## config.mk

```make
export PLATFORM = asap7
export DESIGN_NAME = mine_placer
export DESIGN_NICKNAME = d
export VERILOG_FILES = /design/src/rtl/mine_placer.sv
export SDC_FILE = /design/constraint.sdc
export NUM_CORES = 1
export LEC_CHECK = 0
export BUFFER_PORTS_ARGS = -buffer_cell BUFx4_ASAP7_75t_R
export CORE_MARGIN = 1
export CORE_UTILIZATION = 65
export CORNER = BC
export CTS_CLUSTER_SIZE = 28
export DETAILED_ROUTE_END_ITERATION = 8
export PLACE_DENSITY = 0.84
export SLEW_MARGIN = 10
export SYNTH_ARGS = -nofsm -noshare
export SYNTH_HDL_FRONTEND = slang
export SYNTH_SLANG_ARGS = --single-unit
```

## constraint.sdc

```tcl
# times in ps, capacitances in fF
create_clock -name clk -period 2050 [get_ports clk]
set_clock_uncertainty 5 [all_clocks]
set_input_delay 307.5 -clock clk [delete_from_list [all_inputs] [get_ports clk]]
set_output_delay 307.5 -clock clk [all_outputs]
set_load 1 [all_outputs]
```

## src/rtl/mine_placer.sv

```systemverilog
// Mine-map writer: clears the 256-cell board, then places NUM_MINES distinct mines away from the first click.
// Optional macro SAFE_ZONE_EN widens the exclusion to the clipped 3x3 neighbourhood of the first-click cell.
module mine_placer #(
  parameter int          NUM_MINES = 40,
  parameter logic [15:0] LFSR_SEED = 16'hACE1
) (
  input  logic       clk,
  input  logic       rst,
  input  logic       start,
  input  logic [7:0] safe_addr,
  output logic [7:0] mine_wr_addr,
  output logic       mine_wr_data,
  output logic       mine_wr_en,
  output logic       busy,
  output logic       done,
  output logic [8:0] placed_count
);

`ifdef SAFE_ZONE_EN
  localparam int MAX_MINES = 247;
`else
  localparam int MAX_MINES = 255;
`endif

  localparam logic [8:0]  NUM_MINES_W = NUM_MINES[8:0];
  localparam logic [15:0] LFSR_TAPS   = 16'hB400;

  generate
    if ((NUM_MINES < 1) || (NUM_MINES > MAX_MINES)) begin : g_bad_num_mines
      $error("mine_placer: NUM_MINES out of legal range");
    end
    if (LFSR_SEED == 16'h0000) begin : g_bad_seed
      $error("mine_placer: LFSR_SEED must be nonzero");
    end
  endgenerate

  typedef enum logic [1:0] {
    ST_IDLE  = 2'd0,
    ST_CLEAR = 2'd1,
    ST_PLACE = 2'd2,
    ST_DONE  = 2'd3
  } state_t;

  state_t       state_r;
  logic [15:0]  lfsr_r;
  logic [255:0] shadow_r;
  logic [7:0]   safe_r;
  logic [8:0]   clr_ptr_r;
  logic [8:0]   count_r;
  logic [7:0]   wr_addr_r;
  logic         wr_data_r;
  logic         wr_en_r;
  logic         busy_r;
  logic         done_r;

  logic [15:0]  lfsr_next_s;
  logic [7:0]   cand_s;
  logic [8:0]   count_inc_s;
  logic         reject_s;

`ifdef SAFE_ZONE_EN
  // Coordinates a and b are within one step of each other, without wrapping at the board edge.
  function automatic logic near_1d(input logic [3:0] a, input logic [3:0] b);
    logic hit;
    hit = (a == b);
    if ((b != 4'hF) && (a == (b + 4'd1))) hit = 1'b1;
    if ((b != 4'h0) && (a == (b - 4'd1))) hit = 1'b1;
    return hit;
  endfunction
`endif

  assign cand_s      = lfsr_r[7:0];
  assign count_inc_s = count_r + 9'd1;

  // Galois LFSR next value; the register steps every cycle regardless of state.
  always_comb begin
    lfsr_next_s = {1'b0, lfsr_r[15:1]};
    if (lfsr_r[0]) begin
      lfsr_next_s = {1'b0, lfsr_r[15:1]} ^ LFSR_TAPS;
    end else begin
      lfsr_next_s = {1'b0, lfsr_r[15:1]};
    end
  end

  // Candidate rejection: the first-click cell, already-mined cells, and optionally its neighbours.
  always_comb begin
    reject_s = 1'b0;
    if (cand_s == safe_r) begin
      reject_s = 1'b1;
    end else if (shadow_r[cand_s]) begin
      reject_s = 1'b1;
    end else begin
`ifdef SAFE_ZONE_EN
      reject_s = near_1d(cand_s[3:0], safe_r[3:0]) && near_1d(cand_s[7:4], safe_r[7:4]);
`else
      reject_s = 1'b0;
`endif
    end
  end

  // Generation FSM with registered write port and status outputs.
  always_ff @(posedge clk or posedge rst) begin
    if (rst) begin
      state_r   <= ST_IDLE;
      lfsr_r    <= LFSR_SEED;
      shadow_r  <= 256'd0;
      safe_r    <= 8'h00;
      clr_ptr_r <= 9'd0;
      count_r   <= 9'd0;
      wr_addr_r <= 8'h00;
      wr_data_r <= 1'b0;
      wr_en_r   <= 1'b0;
      busy_r    <= 1'b0;
      done_r    <= 1'b0;
    end else begin
      lfsr_r <= lfsr_next_s;
      case (state_r)
        ST_IDLE: begin
          wr_en_r <= 1'b0;
          done_r  <= 1'b0;
          if (start) begin
            safe_r    <= safe_addr;
            shadow_r  <= 256'd0;
            count_r   <= 9'd0;
            clr_ptr_r <= 9'd0;
            busy_r    <= 1'b1;
            state_r   <= ST_CLEAR;
          end else begin
            busy_r <= 1'b0;
          end
        end
        ST_CLEAR: begin
          wr_en_r   <= 1'b1;
          wr_data_r <= 1'b0;
          wr_addr_r <= clr_ptr_r[7:0];
          clr_ptr_r <= clr_ptr_r + 9'd1;
          if (clr_ptr_r == 9'd255) begin
            state_r <= ST_PLACE;
          end else begin
            state_r <= ST_CLEAR;
          end
        end
        ST_PLACE: begin
          if (!reject_s) begin
            wr_en_r          <= 1'b1;
            wr_data_r        <= 1'b1;
            wr_addr_r        <= cand_s;
            shadow_r[cand_s] <= 1'b1;
            count_r          <= count_inc_s;
            // done rides with the last mine write so the pulse lines up with it on the port
            if (count_inc_s == NUM_MINES_W) begin
              done_r  <= 1'b1;
              state_r <= ST_DONE;
            end else begin
              state_r <= ST_PLACE;
            end
          end else begin
            wr_en_r <= 1'b0;
          end
        end
        ST_DONE: begin
          wr_en_r <= 1'b0;
          done_r  <= 1'b0;
          busy_r  <= 1'b0;
          state_r <= ST_IDLE;
        end
        default: begin
          wr_en_r <= 1'b0;
          done_r  <= 1'b0;
          busy_r  <= 1'b0;
          state_r <= ST_IDLE;
        end
      endcase
    end
  end

  assign mine_wr_addr = wr_addr_r;
  assign mine_wr_data = wr_data_r;
  assign mine_wr_en   = wr_en_r;
  assign busy         = busy_r;
  assign done         = done_r;
  assign placed_count = count_r;

endmodule
```

Word-level counts from Yosys, hierarchy flattened
Index checks and enable logic that the tools add are counted.
- $add $sub $neg: 2
- multiply operators: 0
- divide/modulo/power cells: 0
- magnitude comparators: 2
- equality and inequality tests: 9
- shift operators: 0
- muxes and demuxes: 30
- bitwise gates (word level): 2
- reduce and logical (&&, ||, !) cells: 14
- operator list (operator ; number):
    two-way mux 256 bit ; 2
    one-hot mux 256 bit (2 select lines) ; 1
    bitwise OR 256 bit ; 1
    one-hot mux 9 bit (2 select lines) ; 2
    adder 9 x 1 -> 9 bit, second input constant ; 2
    two-way mux 9 bit ; 2
    two-way mux 16 bit ; 1
    one-hot mux 8 bit (2 select lines) ; 1
    two-way mux 1 bit ; 10
    nonzero test 2 bit ; 5
    equality test 9 x 6 -> 1 bit, second input constant ; 1
    equality test 9 x 8 -> 1 bit, second input constant ; 1
    < comparator 8 x 9 -> 1 bit, second input constant ; 1
    binary-select mux 1 bit (select 8 bit) ; 1
    demux 1 bit (select 8 bit) ; 1
    equality test 8 bit ; 1
    greater-or-equal comparator 8 x 1 -> 1 bit, second input constant ; 1
    two-way mux 8 bit ; 1
    one-hot mux 2 bit (4 select lines) ; 1
    AND reduction 2 bit ; 4
    two-way mux 2 bit ; 3
    != test 2 bit, second input constant ; 3
    one-hot mux 1 bit (2 select lines) ; 3
    AND reduction 3 bit ; 2
    other kinds (7) ; 8
- flip-flop bits (word level): 312
- bits in latches: 0
- RAM bits: 0
- memory bits (read-only): 0
- bits of input ports: 11
- word-level logic and storage cells: 70
- memories: 0

Depth between registers and ports, before layout
Gate-level depths: netlist of run 1.
- depth in word-level cells: 7
- mapped depth: 15

Worst setup path before layout of run 1
Ideal clock, no wire load.
- path type: input to register
- start: in start
- end: reg shadow_r[202]
- library setup time: 15.4 ps
- arrival: 404.4 ps
- setup slack: 1625.2 ps
- stages on the path: 5
- path buffers: 3
- cells stage by stage: AND3x1 > BUFx2 > BUFx2 > BUFx2 > AOI21x1
- cells in the longest elaborated chain, start to end: 2
- ends and longest elaborated chain (item ; RTL line ; RTL):
    start: declaration ; 9 ; input logic start,
    != test 2 bit (no line) ; -- ;
    AND reduction 3 bit (no line) ; -- ;
    end signal: assignment ; 106 ; shadow_r <= 256'd0;
    end signal: assignment ; 123 ; shadow_r <= 256'd0;
    end signal: indexed assignment ; 148 ; shadow_r[cand_s] <= 1'b1;
    end: declaration ; 46 ; logic [255:0] shadow_r;
No other way between the ends.
A chain may end at the register's enable or synchronous reset.

Worst setup path in the final report of run 1
- start: reg lfsr_r[0]
- end: reg shadow_r[216]
- cells in the longest elaborated chain, start to end: 7
- elaborated cells on any way between the ends: 15
- those cells by class: order compare: 2; eq/ne: 2; mux: 8; bitwise: 1; reduce/logical: 2
- ends and longest elaborated chain (item ; RTL line ; RTL):
    start: declaration ; 45 ; logic [15:0] lfsr_r;
    start signal: assignment ; 116 ; lfsr_r <= lfsr_next_s;
    < comparator 8 x 9 -> 1 bit (not written as such) / greater-or-equal comparator 8 x 1 -> 1 bit (equally long branches) ; 148 ;
    logical AND 1 bit (not written as such) ; 148 ;
    two-way mux 1 bit (not written as such) ; 148 ;
    demux 1 bit (select 8 bit) ; 148 ;
    bitwise OR 256 bit (no line) ; -- ;
    two-way mux 256 bit ; 144 ; if (!reject_s) begin
    one-hot mux 256 bit (2 select lines) ; 117 ; case (state_r)
Parallel ways exist; a longest one is shown, timed or not. The select of a mux whose other input is x is not followed.

==> flow_metrics.env, run 1 <==
export IMPL_die_height_um=21.5
export IMPL_yosysUniqueCellTypes=32
export IMPL_critPathKind="reg2reg"
export IMPL_slew_viol_final=119
export IMPL_layout_drive_gt1_share=0.162
export IMPL_worstMarginPinSlew_ps=369
export IMPL_reg2reg_depth=11
export IMPL_fmax_mhz=1370
export IMPL_yosys_area_top_type="DFFASRHQNx1"
export IMPL_leakage_uw=0.119
export IMPL_core_area_um2=372
export IMPL_cts_resized_gates=0
export IMPL_status="finished with violations"
export IMPL_syn_inst=1672
export IMPL_drtIter0Drc=558
export IMPL_synth_top_area_frac=0.480
export IMPL_avgSynthCellArea_um2=0.147
export IMPL_report_power_total_uw=443
export IMPL_cts_setup_buffers=0
export IMPL_ys_seq_elements=312
export IMPL_hold_viol_final=0
export IMPL_initial_core_util=0.663
export IMPL_min_to="lfsr_r[11]"
export IMPL_pin_count=32
export IMPL_r2r_setup_slack_ps=1319
export IMPL_cp_start_kind="flip-flop"
export IMPL_synth_adder_area_share=0
export IMPL_drtPass1Iterations=5
export IMPL_arrival_ps=781
export IMPL_rsz0062_at_grt="false"
export IMPL_clk_path_buf_depth=3
export IMPL_via_per_inst=8.37
export IMPL_antenna_left=0
export IMPL_finalCriticalPeriod_ps=731
export IMPL_rows=71
export IMPL_overflow=0
export IMPL_grt_total_usage=0.137
export IMPL_cp_startpoint="lfsr_r[0]"
export IMPL_power_density_mw_per_mm2=1680
export IMPL_hold_depth=1
export IMPL_violations="max-slew violations"
export IMPL_grt_pass1_wl_um=8140
export IMPL_die_w_um=21.5
export IMPL_place_congestion=0.577
export IMPL_hold_buffers=0
export IMPL_setup_viol=0
export IMPL_vdd_drop_max_v=0.000692
export IMPL_path_max_fanout=152
export IMPL_path_clk_slew_ps=11
export IMPL_nNetsFinal=1922
export IMPL_finalCritPeriodShare=0.357
export IMPL_routedWlPerCell_um=2.52
export IMPL_required_ps=2100
export IMPL_place_hpwl_um=3050
export IMPL_h_tree_depth=2
export IMPL_io_buffers=31
export IMPL_synth_comb_area_leader="compound AO/OA/AOI/OAI gates"
export IMPL_synthSimpleGateAreaFrac=0.203
export IMPL_yosys_top_cells_area="DFFASRHQNx1 48%, AOI21x1 13%, OR3x1 11%, OA211x2 5.3%, NAND2x1 5.2%"
export IMPL_relSlewSlack=-0.153
export IMPL_synthToLayoutAreaGrowth_pct=7.20
export IMPL_clkLatencyLatePin_ps=73
export IMPL_synth_compound_area_frac=0.228
export IMPL_drv_cap=0
export IMPL_routed_wl_um=5220
export IMPL_drcViolationCount=0
export IMPL_r2r_end="shadow_r[216]"
export IMPL_reg2reg_from="lfsr_r[0]"
export IMPL_grt_max_degree=153
export IMPL_final_cell_mix="312 x DFFASRHQNx1, 312 x TIEHIx1, 302 x OR3x1"
export IMPL_endpoint_kind="flip-flop"
export IMPL_synth_xor_area_frac=0.00716
export IMPL_cts_inserted_buffers=37
export IMPL_grt_pass1_vias=15200
export IMPL_cts_sinks=312
export IMPL_netlist_area_um2=246
export IMPL_diodes=0
export IMPL_fin_setup_tns_ps=0
export IMPL_synth_warnings=1
export IMPL_design_die_area_um2=461
export IMPL_dr_total_vias=17300
export IMPL_hp_class="reg2reg"
export IMPL_cts_root_buffer="BUFx4"
export IMPL_hp_start="lfsr_r[12]"
export IMPL_n_fill_cell=1815
export IMPL_cts_tree="done"
export IMPL_ys_seq_area_frac=0.480
cells in the mapped netlist, drive strengths merged:
cell	number
AND2	16
INV	154
AO222	1
AO32	6
NOR2	12
BUF	155
OR2	31
AND5	3
OA21	13
XNOR2	8
OA211	111
TIEHI	1
DFFASRHQN	312
AO221	3
AOI21	265
AO21	26
AND4	9
AND3	26
OAI21	20
XOR2	3
OR3	303
NAND2	146
OR4	6
NAND3	8
AO22	1
AO33	2
AOI22	7
OA33	24
area by class of cell:
class	count	area, µm²	area share
timing repair buffer	44	5.12	0.0194
clock inverter	1	0.102	0.000387
tie	312	13.6	0.0517
inverter	154	6.77	0.0256
multi-input combinational	1050	108	0.408
tap	142	4.14	0.0157
sequential	312	118	0.448
clock buffer	55	8.14	0.0308
worst max-delay path by stage:
| stage | cells past startpoint | slack, ps | end |
|---|---|---|---|
| after detailed placement | 6 | 1355 | shadow_r[149] |
| after CTS | 6 | 1426 | shadow_r[149] |
| final | 11 | 1319 | shadow_r[216] |
| after global placement | 6 | 1349 | shadow_r[149] |
| after floorplan | 1 | 924 | lfsr_r[0] |
| after global routing | 11 | 1362 | shadow_r[195] |
power by group:
part / total (µW) / switching, µW / internal [µW]
registers: 212 / 19.5 / 192
logic: 54.6 / 27.1 / 27.3
clock network: 177 / 78.8 / 98.3
flip-flops by register name (all words and copies together) (netlist names):
signal        cells
busy              1
clr_ptr_r         9
done              1
lfsr_r           16
mine_wr_addr      8
mine_wr_data      1
mine_wr_en        1
placed_count      9
safe_r            8
shadow_r        256
state_r           2
worst max-delay path, cell delays in order, from the launching register on:
cell	delay, ps
DFFASRHQNx1	45
BUFx6f	27
BUFx6f	60
OA211x2	60
OA33x2	30
AO21x1	17
AND4x1	17
AO22x1	22
OR3x4	53
BUFx6f	43
OR3x1	65
AOI21x1	10
metrics by stage:
stage | instance area, µm² | worst slack (ps) | std cells | hold slack, ps | util
3_3_place_gp | 255 | 1349 | 2012 | 26.3 | 0.687
6_report | 264 | 1319 | 2070 | 23.2 | 0.710
5_1_grt | 264 | 1362 | 2070 | 23.3 | 0.710
3_5_place_dp | 255 | 1355 | 2012 | 26.3 | 0.687
4_1_cts | 263 | 1426 | 2068 | 22.7 | 0.709
2_1_floorplan | 260 | 924 | 1983 | 25.8 | -
logic make-up (layout without fill, tap and decap cells):
| logic type | Yosys count | in the layout |
|---|---|---|
| buffers and inverters | 309 | 254 |
| AND/OR/NAND/NOR | 560 | 560 |
| flip-flops | 312 | 312 |
| AO/OA/AOI/OAI | 479 | 479 |
| other | 1 | 312 |
| XOR/XNOR | 11 | 11 |
metal layers:
metal | global-route usage | wire, µm | share of wire | vias up
M1 | - | - | - | 5960
M2 | 0.329 | 1600 | 0.31 | 9662
M3 | 0.290 | 2710 | 0.52 | 1585
M4 | 0.0321 | 800 | 0.15 | 120
M5 | 0.0225 | 100 | 0.019 | 0
M6 | 0 | 0 | 0 | 0
M7 | 0 | 0 | 0 | -
Note: power is estimated with default switching activity, not from simulation.
==> run 2: changes to the inputs <==
--- a/config.mk
+++ b/config.mk
@@ -5,13 +5,14 @@
 export SDC_FILE = /design/constraint.sdc
 export NUM_CORES = 1
 export LEC_CHECK = 0
+export ABC_AREA = 1
 export BUFFER_PORTS_ARGS = -buffer_cell BUFx4_ASAP7_75t_R
 export CORE_MARGIN = 1
-export CORE_UTILIZATION = 65
+export CORE_UTILIZATION = 64
 export CORNER = BC
 export CTS_CLUSTER_SIZE = 28
 export DETAILED_ROUTE_END_ITERATION = 8
-export PLACE_DENSITY = 0.84
+export PLACE_DENSITY = 0.83
 export SLEW_MARGIN = 10
 export SYNTH_ARGS = -nofsm -noshare
 export SYNTH_HDL_FRONTEND = slang
==> constraint.sdc (replaced) <==
# times in ps, capacitances in fF
create_clock -name clk -period 710 [get_ports clk]
set_clock_uncertainty 5 [all_clocks]
set_input_delay 106.5 -clock clk [delete_from_list [all_inputs] [get_ports clk]]
set_output_delay 106.5 -clock clk [all_outputs]
set_load 1 [all_outputs]
==> run 2 against run 1 <==
Against the previous run:
- the run still ends with max-slew violations unresolved
- total power rose to 3.9 times the previous value
- clock power rose to 3.2 times the previous value
- via count is 5.6% higher
- routed wire length increased by 9.2%
- final cell count up 16%
- synthesized area grew 12%
- sequential share of layout area shrank 4.9 points
- sequential power grew to 3.8 times the previous value
- critical endpoint is now shadow_r[221]
==> flow_metrics.env, run 2 <==
export IMPL_ys_seq_elements=312
export IMPL_leakage_uw=0.128
export IMPL_hp_class="reg2reg"
export IMPL_finalCritPeriodShare=0.758
export IMPL_top_register="shadow_r"
export IMPL_endpoint="shadow_r[221]"
export IMPL_final_cell_mix="453 x NAND2x1, 316 x AOI21x1, 312 x DFFASRHQNx1, 312 x TIEHIx1, 303 x NOR2x1"
export IMPL_place_hpwl_um=3450
export IMPL_reg_top3="shadow_r (256), lfsr_r (16)"
export IMPL_grt_pass1_vias=16400
export IMPL_drtIter0Drc=512
export IMPL_synth_async_sr_flop_share=1.00
export IMPL_die_height_um=22.8
export IMPL_antenna_left=0
export IMPL_drv_cap=0
export IMPL_netlist_area_um2=276
export IMPL_cts_tree="done"
export IMPL_setup_viol=0
export IMPL_diodes=0
export IMPL_path_max_fanout=80
export IMPL_synth_top_area_frac=0.429
export IMPL_timing_hold_ws_ps=26.3
export IMPL_cts_setup_buffers=0
export IMPL_hold_buffers=0
export IMPL_synthToLayoutAreaGrowth_pct=7.59
export IMPL_layout_drive_gt1_share=0.0939
export IMPL_required_ps=768
export IMPL_fin_setup_tns_ps=0
export IMPL_critPathKind="reg2reg"
export IMPL_post_route_cell_area_um2=297
export IMPL_yosys_top_cells_area="DFFASRHQNx1 43%, NAND2x1 14%, AOI21x1 13%, NOR2x1 9.6%, OAI21x1 4.3%"
export IMPL_vdd_drop_max_v=0.00256
export IMPL_yosys_area_top_type="DFFASRHQNx1"
export IMPL_slew_viol_final=31
export IMPL_hold_viol_final=0
export IMPL_cp_start_kind="flip-flop"
export IMPL_fmax_mhz=1860
export IMPL_h_tree_depth=2
export IMPL_endpoint_kind="flip-flop"
export IMPL_routed_wl_um=5690
export IMPL_layout_cells_most_common="NAND2x1"
export IMPL_power_density_mw_per_mm2=5880
export IMPL_initial_core_util=0.649
export IMPL_status="finished with violations"
export IMPL_r2r_setup_slack_ps=172
export IMPL_cp_startpoint="lfsr_r[1]"
export IMPL_dr_total_vias=18300
export IMPL_dp_cells=2342
export IMPL_yosysUniqueCellTypes=31
export IMPL_ys_seq_area_frac=0.429
export IMPL_pin_count=32
export IMPL_place_congestion=0.564
export IMPL_drcViolationCount=0
export IMPL_grt_max_degree=125
export IMPL_fin_cells=2409
export IMPL_synth_warnings=1
export IMPL_cts_resized_gates=0
export IMPL_clkLatencyLatePin_ps=75
export IMPL_clk_path_buf_depth=3
export IMPL_cts_inserted_buffers=38
export IMPL_largest_register_ffs=256
export IMPL_die_w_um=22.8
export IMPL_synth_main_ff_cell="DFFASRHQNx1"
export IMPL_avgSynthCellArea_um2=0.140
export IMPL_cts_root_buffer="BUFx4"
export IMPL_overflow=0
export IMPL_grt_total_usage=0.135
export IMPL_rsz0062_at_grt="false"
export IMPL_worstMarginPinSlew_ps=347
export IMPL_synth_common_cells="453 x NAND2x1, 316 x AOI21x1, 312 x DFFASRHQNx1"
export IMPL_finalCriticalPeriod_ps=538
export IMPL_grt_pass1_wl_um=8840
export IMPL_core_area_um2=424
export IMPL_syn_inst=1969
export IMPL_design_die_area_um2=518
export IMPL_r2r_end="shadow_r[221]"
export IMPL_violations="max-slew violations"
export IMPL_rows=76
export IMPL_via_per_inst=7.60
export IMPL_arrival_ps=596
export IMPL_io_buffers=31
export IMPL_yosysMostFrequentCell="NAND2x1"
export IMPL_relSlewSlack=-0.0859
export IMPL_nNetsFinal=2241
export IMPL_routedWlPerCell_um=2.36
export IMPL_drtPass1Iterations=4
export IMPL_postPlaceCellArea_um2=287
export IMPL_reg2reg_depth=16
export IMPL_path_clk_slew_ps=12
export IMPL_cts_sinks=312
export IMPL_reg2reg_from="lfsr_r[1]"
-- run 2: where the power goes --
part,internal (µW),switching (µW)
registers,700,116
logic,166,188
clock network,331,242
total,1200,545
-- run 2: critical path, cell delays in order, from the launching register on --
cell and delay (ps):
DFFASRHQNx1 42, BUFx3 36, INVx3 36, BUFx3 45, NOR2x2 36, NAND2x1 12
NAND2x1 12, OAI21x1 10, NAND2x1 16, OAI21x1 9, NAND2x1 16, OAI21x1 13
NAND3x2 19, NOR3x2 47, BUFx24 47, NAND2x1 31, AOI21x1 10
-- run 2: how the worst min path moves through the flow --
stage	startpoint	slack [ps]	cells after the start	end
5_1_grt	lfsr_r[9]	27	1	lfsr_r[8]
4_1_cts	lfsr_r[9]	27	1	lfsr_r[8]
6_report	lfsr_r[15]	26	1	lfsr_r[14]
3_5_place_dp	lfsr_r[9]	26	1	lfsr_r[8]
2_1_floorplan	lfsr_r[12]	26	1	lfsr_r[11]
3_3_place_gp	lfsr_r[15]	26	1	lfsr_r[14]
-- run 2: cell families after synthesis --
family	share of synthesized area
AOI/OAI and AO/OA	0.223
xor gates and xnor gates	0.00989
buffers and inverters	0.0710
DFF	0.429
other	0.000159
and+or+nand+nor	0.267
-- run 2: area by class of cell --
class                           instances  area (µm²)
Fill cell                            2133         128
Tie cell                              312        13.6
Multi-Input combinational cell       1367         138
Inverter                              147        6.56
Clock inverter                          2       0.175
Clock buffer                           65        9.49
Timing Repair Buffer                   52        6.11
Tap cell                              152        4.43
Sequential cell                       312         118
-- run 2: per-layer routing --
layer | GRT usage | wire [µm] | vias up | part of all wire
M1 | - | - | 6460 | -
M3 | 0.291 | 3000 | 1347 | 0.53
M4 | 0.0293 | 725 | 113 | 0.13
M5 | 0.0186 | 98 | 2 | 0.017
M2 | 0.322 | 1870 | 10400 | 0.33
M6 | 0 | 0 | 0 | 0
M7 | 0 | 0 | - | 0
-- run 2: stage by stage --
step	setup slack, ps	total power (µW)	util
finish	172	1740	0.699
global route	177	1790	0.699
CTS	221	1740	0.699
detailed placement	231	1180	0.676
global placement	228	1170	0.676
floorplan	187	1120	-
==> run 3: changes to the inputs <==
==> constraint.sdc (replaced) <==
# times in ps, capacitances in fF
create_clock -name clk -period 500 [get_ports clk]
set_clock_uncertainty 5 [all_clocks]
set_input_delay 75 -clock clk [delete_from_list [all_inputs] [get_ports clk]]
set_output_delay 75 -clock clk [all_outputs]
set_load 1 [all_outputs]
==> run 3 against run 2 <==
Against the previous run:
- via count barely moved
- critical path type unchanged
- register-to-register slack lost 110 ps
- first-iteration DRC count decreased by 14%
- largest power group unchanged
- the flow now finishes without violations
- flip-flop and latch count unchanged
==> flow_metrics.env, run 3 (same netlist as run 2, synthesis figures left out) <==
export IMPL_r2r_setup_slack_ps=60
export IMPL_reg_top3="shadow_r (256), lfsr_r (16)"
export IMPL_final_cell_mix="453 x NAND2x1, 316 x AOI21x1, 312 x DFFASRHQNx1, 312 x TIEHIx1, 303 x NOR2x1"
export IMPL_dp_cells=2359
export IMPL_via_per_inst=7.56
export IMPL_initial_core_util=0.649
export IMPL_drcViolationCount=0
export IMPL_place_congestion=0.570
export IMPL_place_hpwl_um=3590
export IMPL_fin_setup_tns_ps=0
export IMPL_setup_viol=0
export IMPL_status="finished clean"
export IMPL_layout_drive_gt1_share=0.0991
export IMPL_grt_total_usage=0.137
export IMPL_hp_class="in2async"
export IMPL_layout_cells_most_common="NAND2x1"
export IMPL_cts_root_buffer="BUFx4"
export IMPL_cts_sinks=312
export IMPL_path_clk_slew_ps=12
export IMPL_die_height_um=22.8
export IMPL_hold_buffers=0
export IMPL_cts_resized_gates=0
export IMPL_cpPeakStageDelay_ps=64
export IMPL_top_register="shadow_r"
export IMPL_drv_cap=0
export IMPL_die_w_um=22.8
export IMPL_io_buffers=31
export IMPL_crit_buf_inv=2
export IMPL_report_power_total_uw=2460
export IMPL_leakage_uw=0.130
export IMPL_grt_max_degree=83
export IMPL_slew_viol_final=0
export IMPL_cp_start_kind="flip-flop"
export IMPL_diodes=0
export IMPL_cts_tree="done"
export IMPL_relSlewSlack=0.349
export IMPL_overflow=0
export IMPL_grt_pass1_wl_um=8950
export IMPL_design_die_area_um2=518
export IMPL_clkLatencyLatePin_ps=75
export IMPL_dr_total_vias=18300
export IMPL_crit_chain="BUFx6f, OR2x2, AOI21x1, OAI21x1, NAND2x1, OAI21x1, NAND2x1, OAI21x1, NAND3x2, NOR3x2, BUFx6f, NAND2x1, AOI21x1"
export IMPL_place_ws_ps=89.0
export IMPL_core_area_um2=424
export IMPL_cts_inserted_buffers=38
export IMPL_required_ps=558
export IMPL_drtPass1Iterations=4
export IMPL_drtIter0Drc=442
export IMPL_path_max_fanout=82
export IMPL_reg2reg_depth=13
export IMPL_routed_wl_um=5800
export IMPL_vdd_drop_max_v=0.00376
export IMPL_worstMarginPinSlew_ps=208
export IMPL_cts_setup_buffers=0
export IMPL_fin_cells=2422
export IMPL_finalWorstSetupSlack_ps=59.8
export IMPL_antenna_left=0
export IMPL_largest_register_ffs=256
export IMPL_h_tree_depth=2
export IMPL_clk_path_buf_depth=3
export IMPL_cp_slowest_cell="DFFASRHQNx1"
export IMPL_rsz0062_at_grt="false"
export IMPL_endpoint_kind="flip-flop"
export IMPL_power_density_mw_per_mm2=8270
export IMPL_finalCritPeriodShare=0.880
export IMPL_r2r_end="shadow_r[46]"
export IMPL_arrival_ps=499
export IMPL_finalCriticalPeriod_ps=440
export IMPL_nNetsFinal=2258
export IMPL_critPathKind="reg2reg"
export IMPL_grt_pass1_vias=16300
export IMPL_fmax_mhz=2270
export IMPL_reg2reg_from="lfsr_r[0]"
export IMPL_synthToLayoutAreaGrowth_pct=8.07
export IMPL_rows=76
export IMPL_cp_top_family="simple AND/OR/NAND/NOR gates"
export IMPL_pin_count=32
export IMPL_hold_viol_final=0
export IMPL_routedWlPerCell_um=2.40
## run 3: changes by cell type in the layout (fill, tap and decap cells not counted)
cell,delta
BUFx3,+9
BUFx6f,+9
BUFx2,-3
BUFx24,-1
INVx5,-1
## run 3: worst max path at each step
stage / startpoint / end / slack, ps / cells past startpoint
after floorplan: rst / lfsr_r[0] / 9 / 1
after global placement: lfsr_r[0] / placed_count[0] / 92 / 14
after detailed placement: lfsr_r[0] / placed_count[0] / 89 / 14
after CTS: lfsr_r[0] / placed_count[0] / 86 / 14
after global routing: lfsr_r[0] / placed_count[1] / 64 / 14
final: lfsr_r[0] / shadow_r[46] / 60 / 13
## run 3: per-layer routing
layer,routed length [µm],GRT usage,vias to the layer above
M1,-,-,6490
M2,1900,0.326,10300
M3,3060,0.296,1391
M4,747,0.0305,118
M5,94,0.0171,2
M6,0,0,2
M7,0,0,-
## run 3: metrics by stage
stage           util  hold slack [ps]  cell area (µm²)
2_1_floorplan      -             25.8              289
3_3_place_gp   0.680             26.2              289
3_5_place_dp   0.680             26.2              289
4_1_cts        0.702             10.1              298
5_1_grt        0.702             8.04              298
6_report       0.702             10.6              298
## run 3: area by class of cell
class | instances | area, µm²
clock inverter | 1 | 0.0729
fill | 2216 | 127
sequential | 312 | 118
tie | 312 | 13.6
inverter | 147 | 6.56
timing repair buffer | 69 | 7.77
clock buffer | 62 | 9.27
multi-input combinational | 1367 | 138
tap | 152 | 4.43
## run 3: worst register-to-register path, stage delays in order (launching register included)
cell         delay [ps]
DFFASRHQNx1          64
BUFx6f               31
OR2x2                92
AOI21x1              11
OAI21x1              10
NAND2x1              16
OAI21x1               9
NAND2x1              17
OAI21x1              14
NAND3x2              25
NOR3x2               38
BUFx6f               37
NAND2x1              52
AOI21x1               9
## run 3: power breakdown
group          switching (µW)  leakage (µW)  internal (µW)
registers                 167        0.0347            993
clock network             338       0.00784            461
logic                     268        0.0877            235
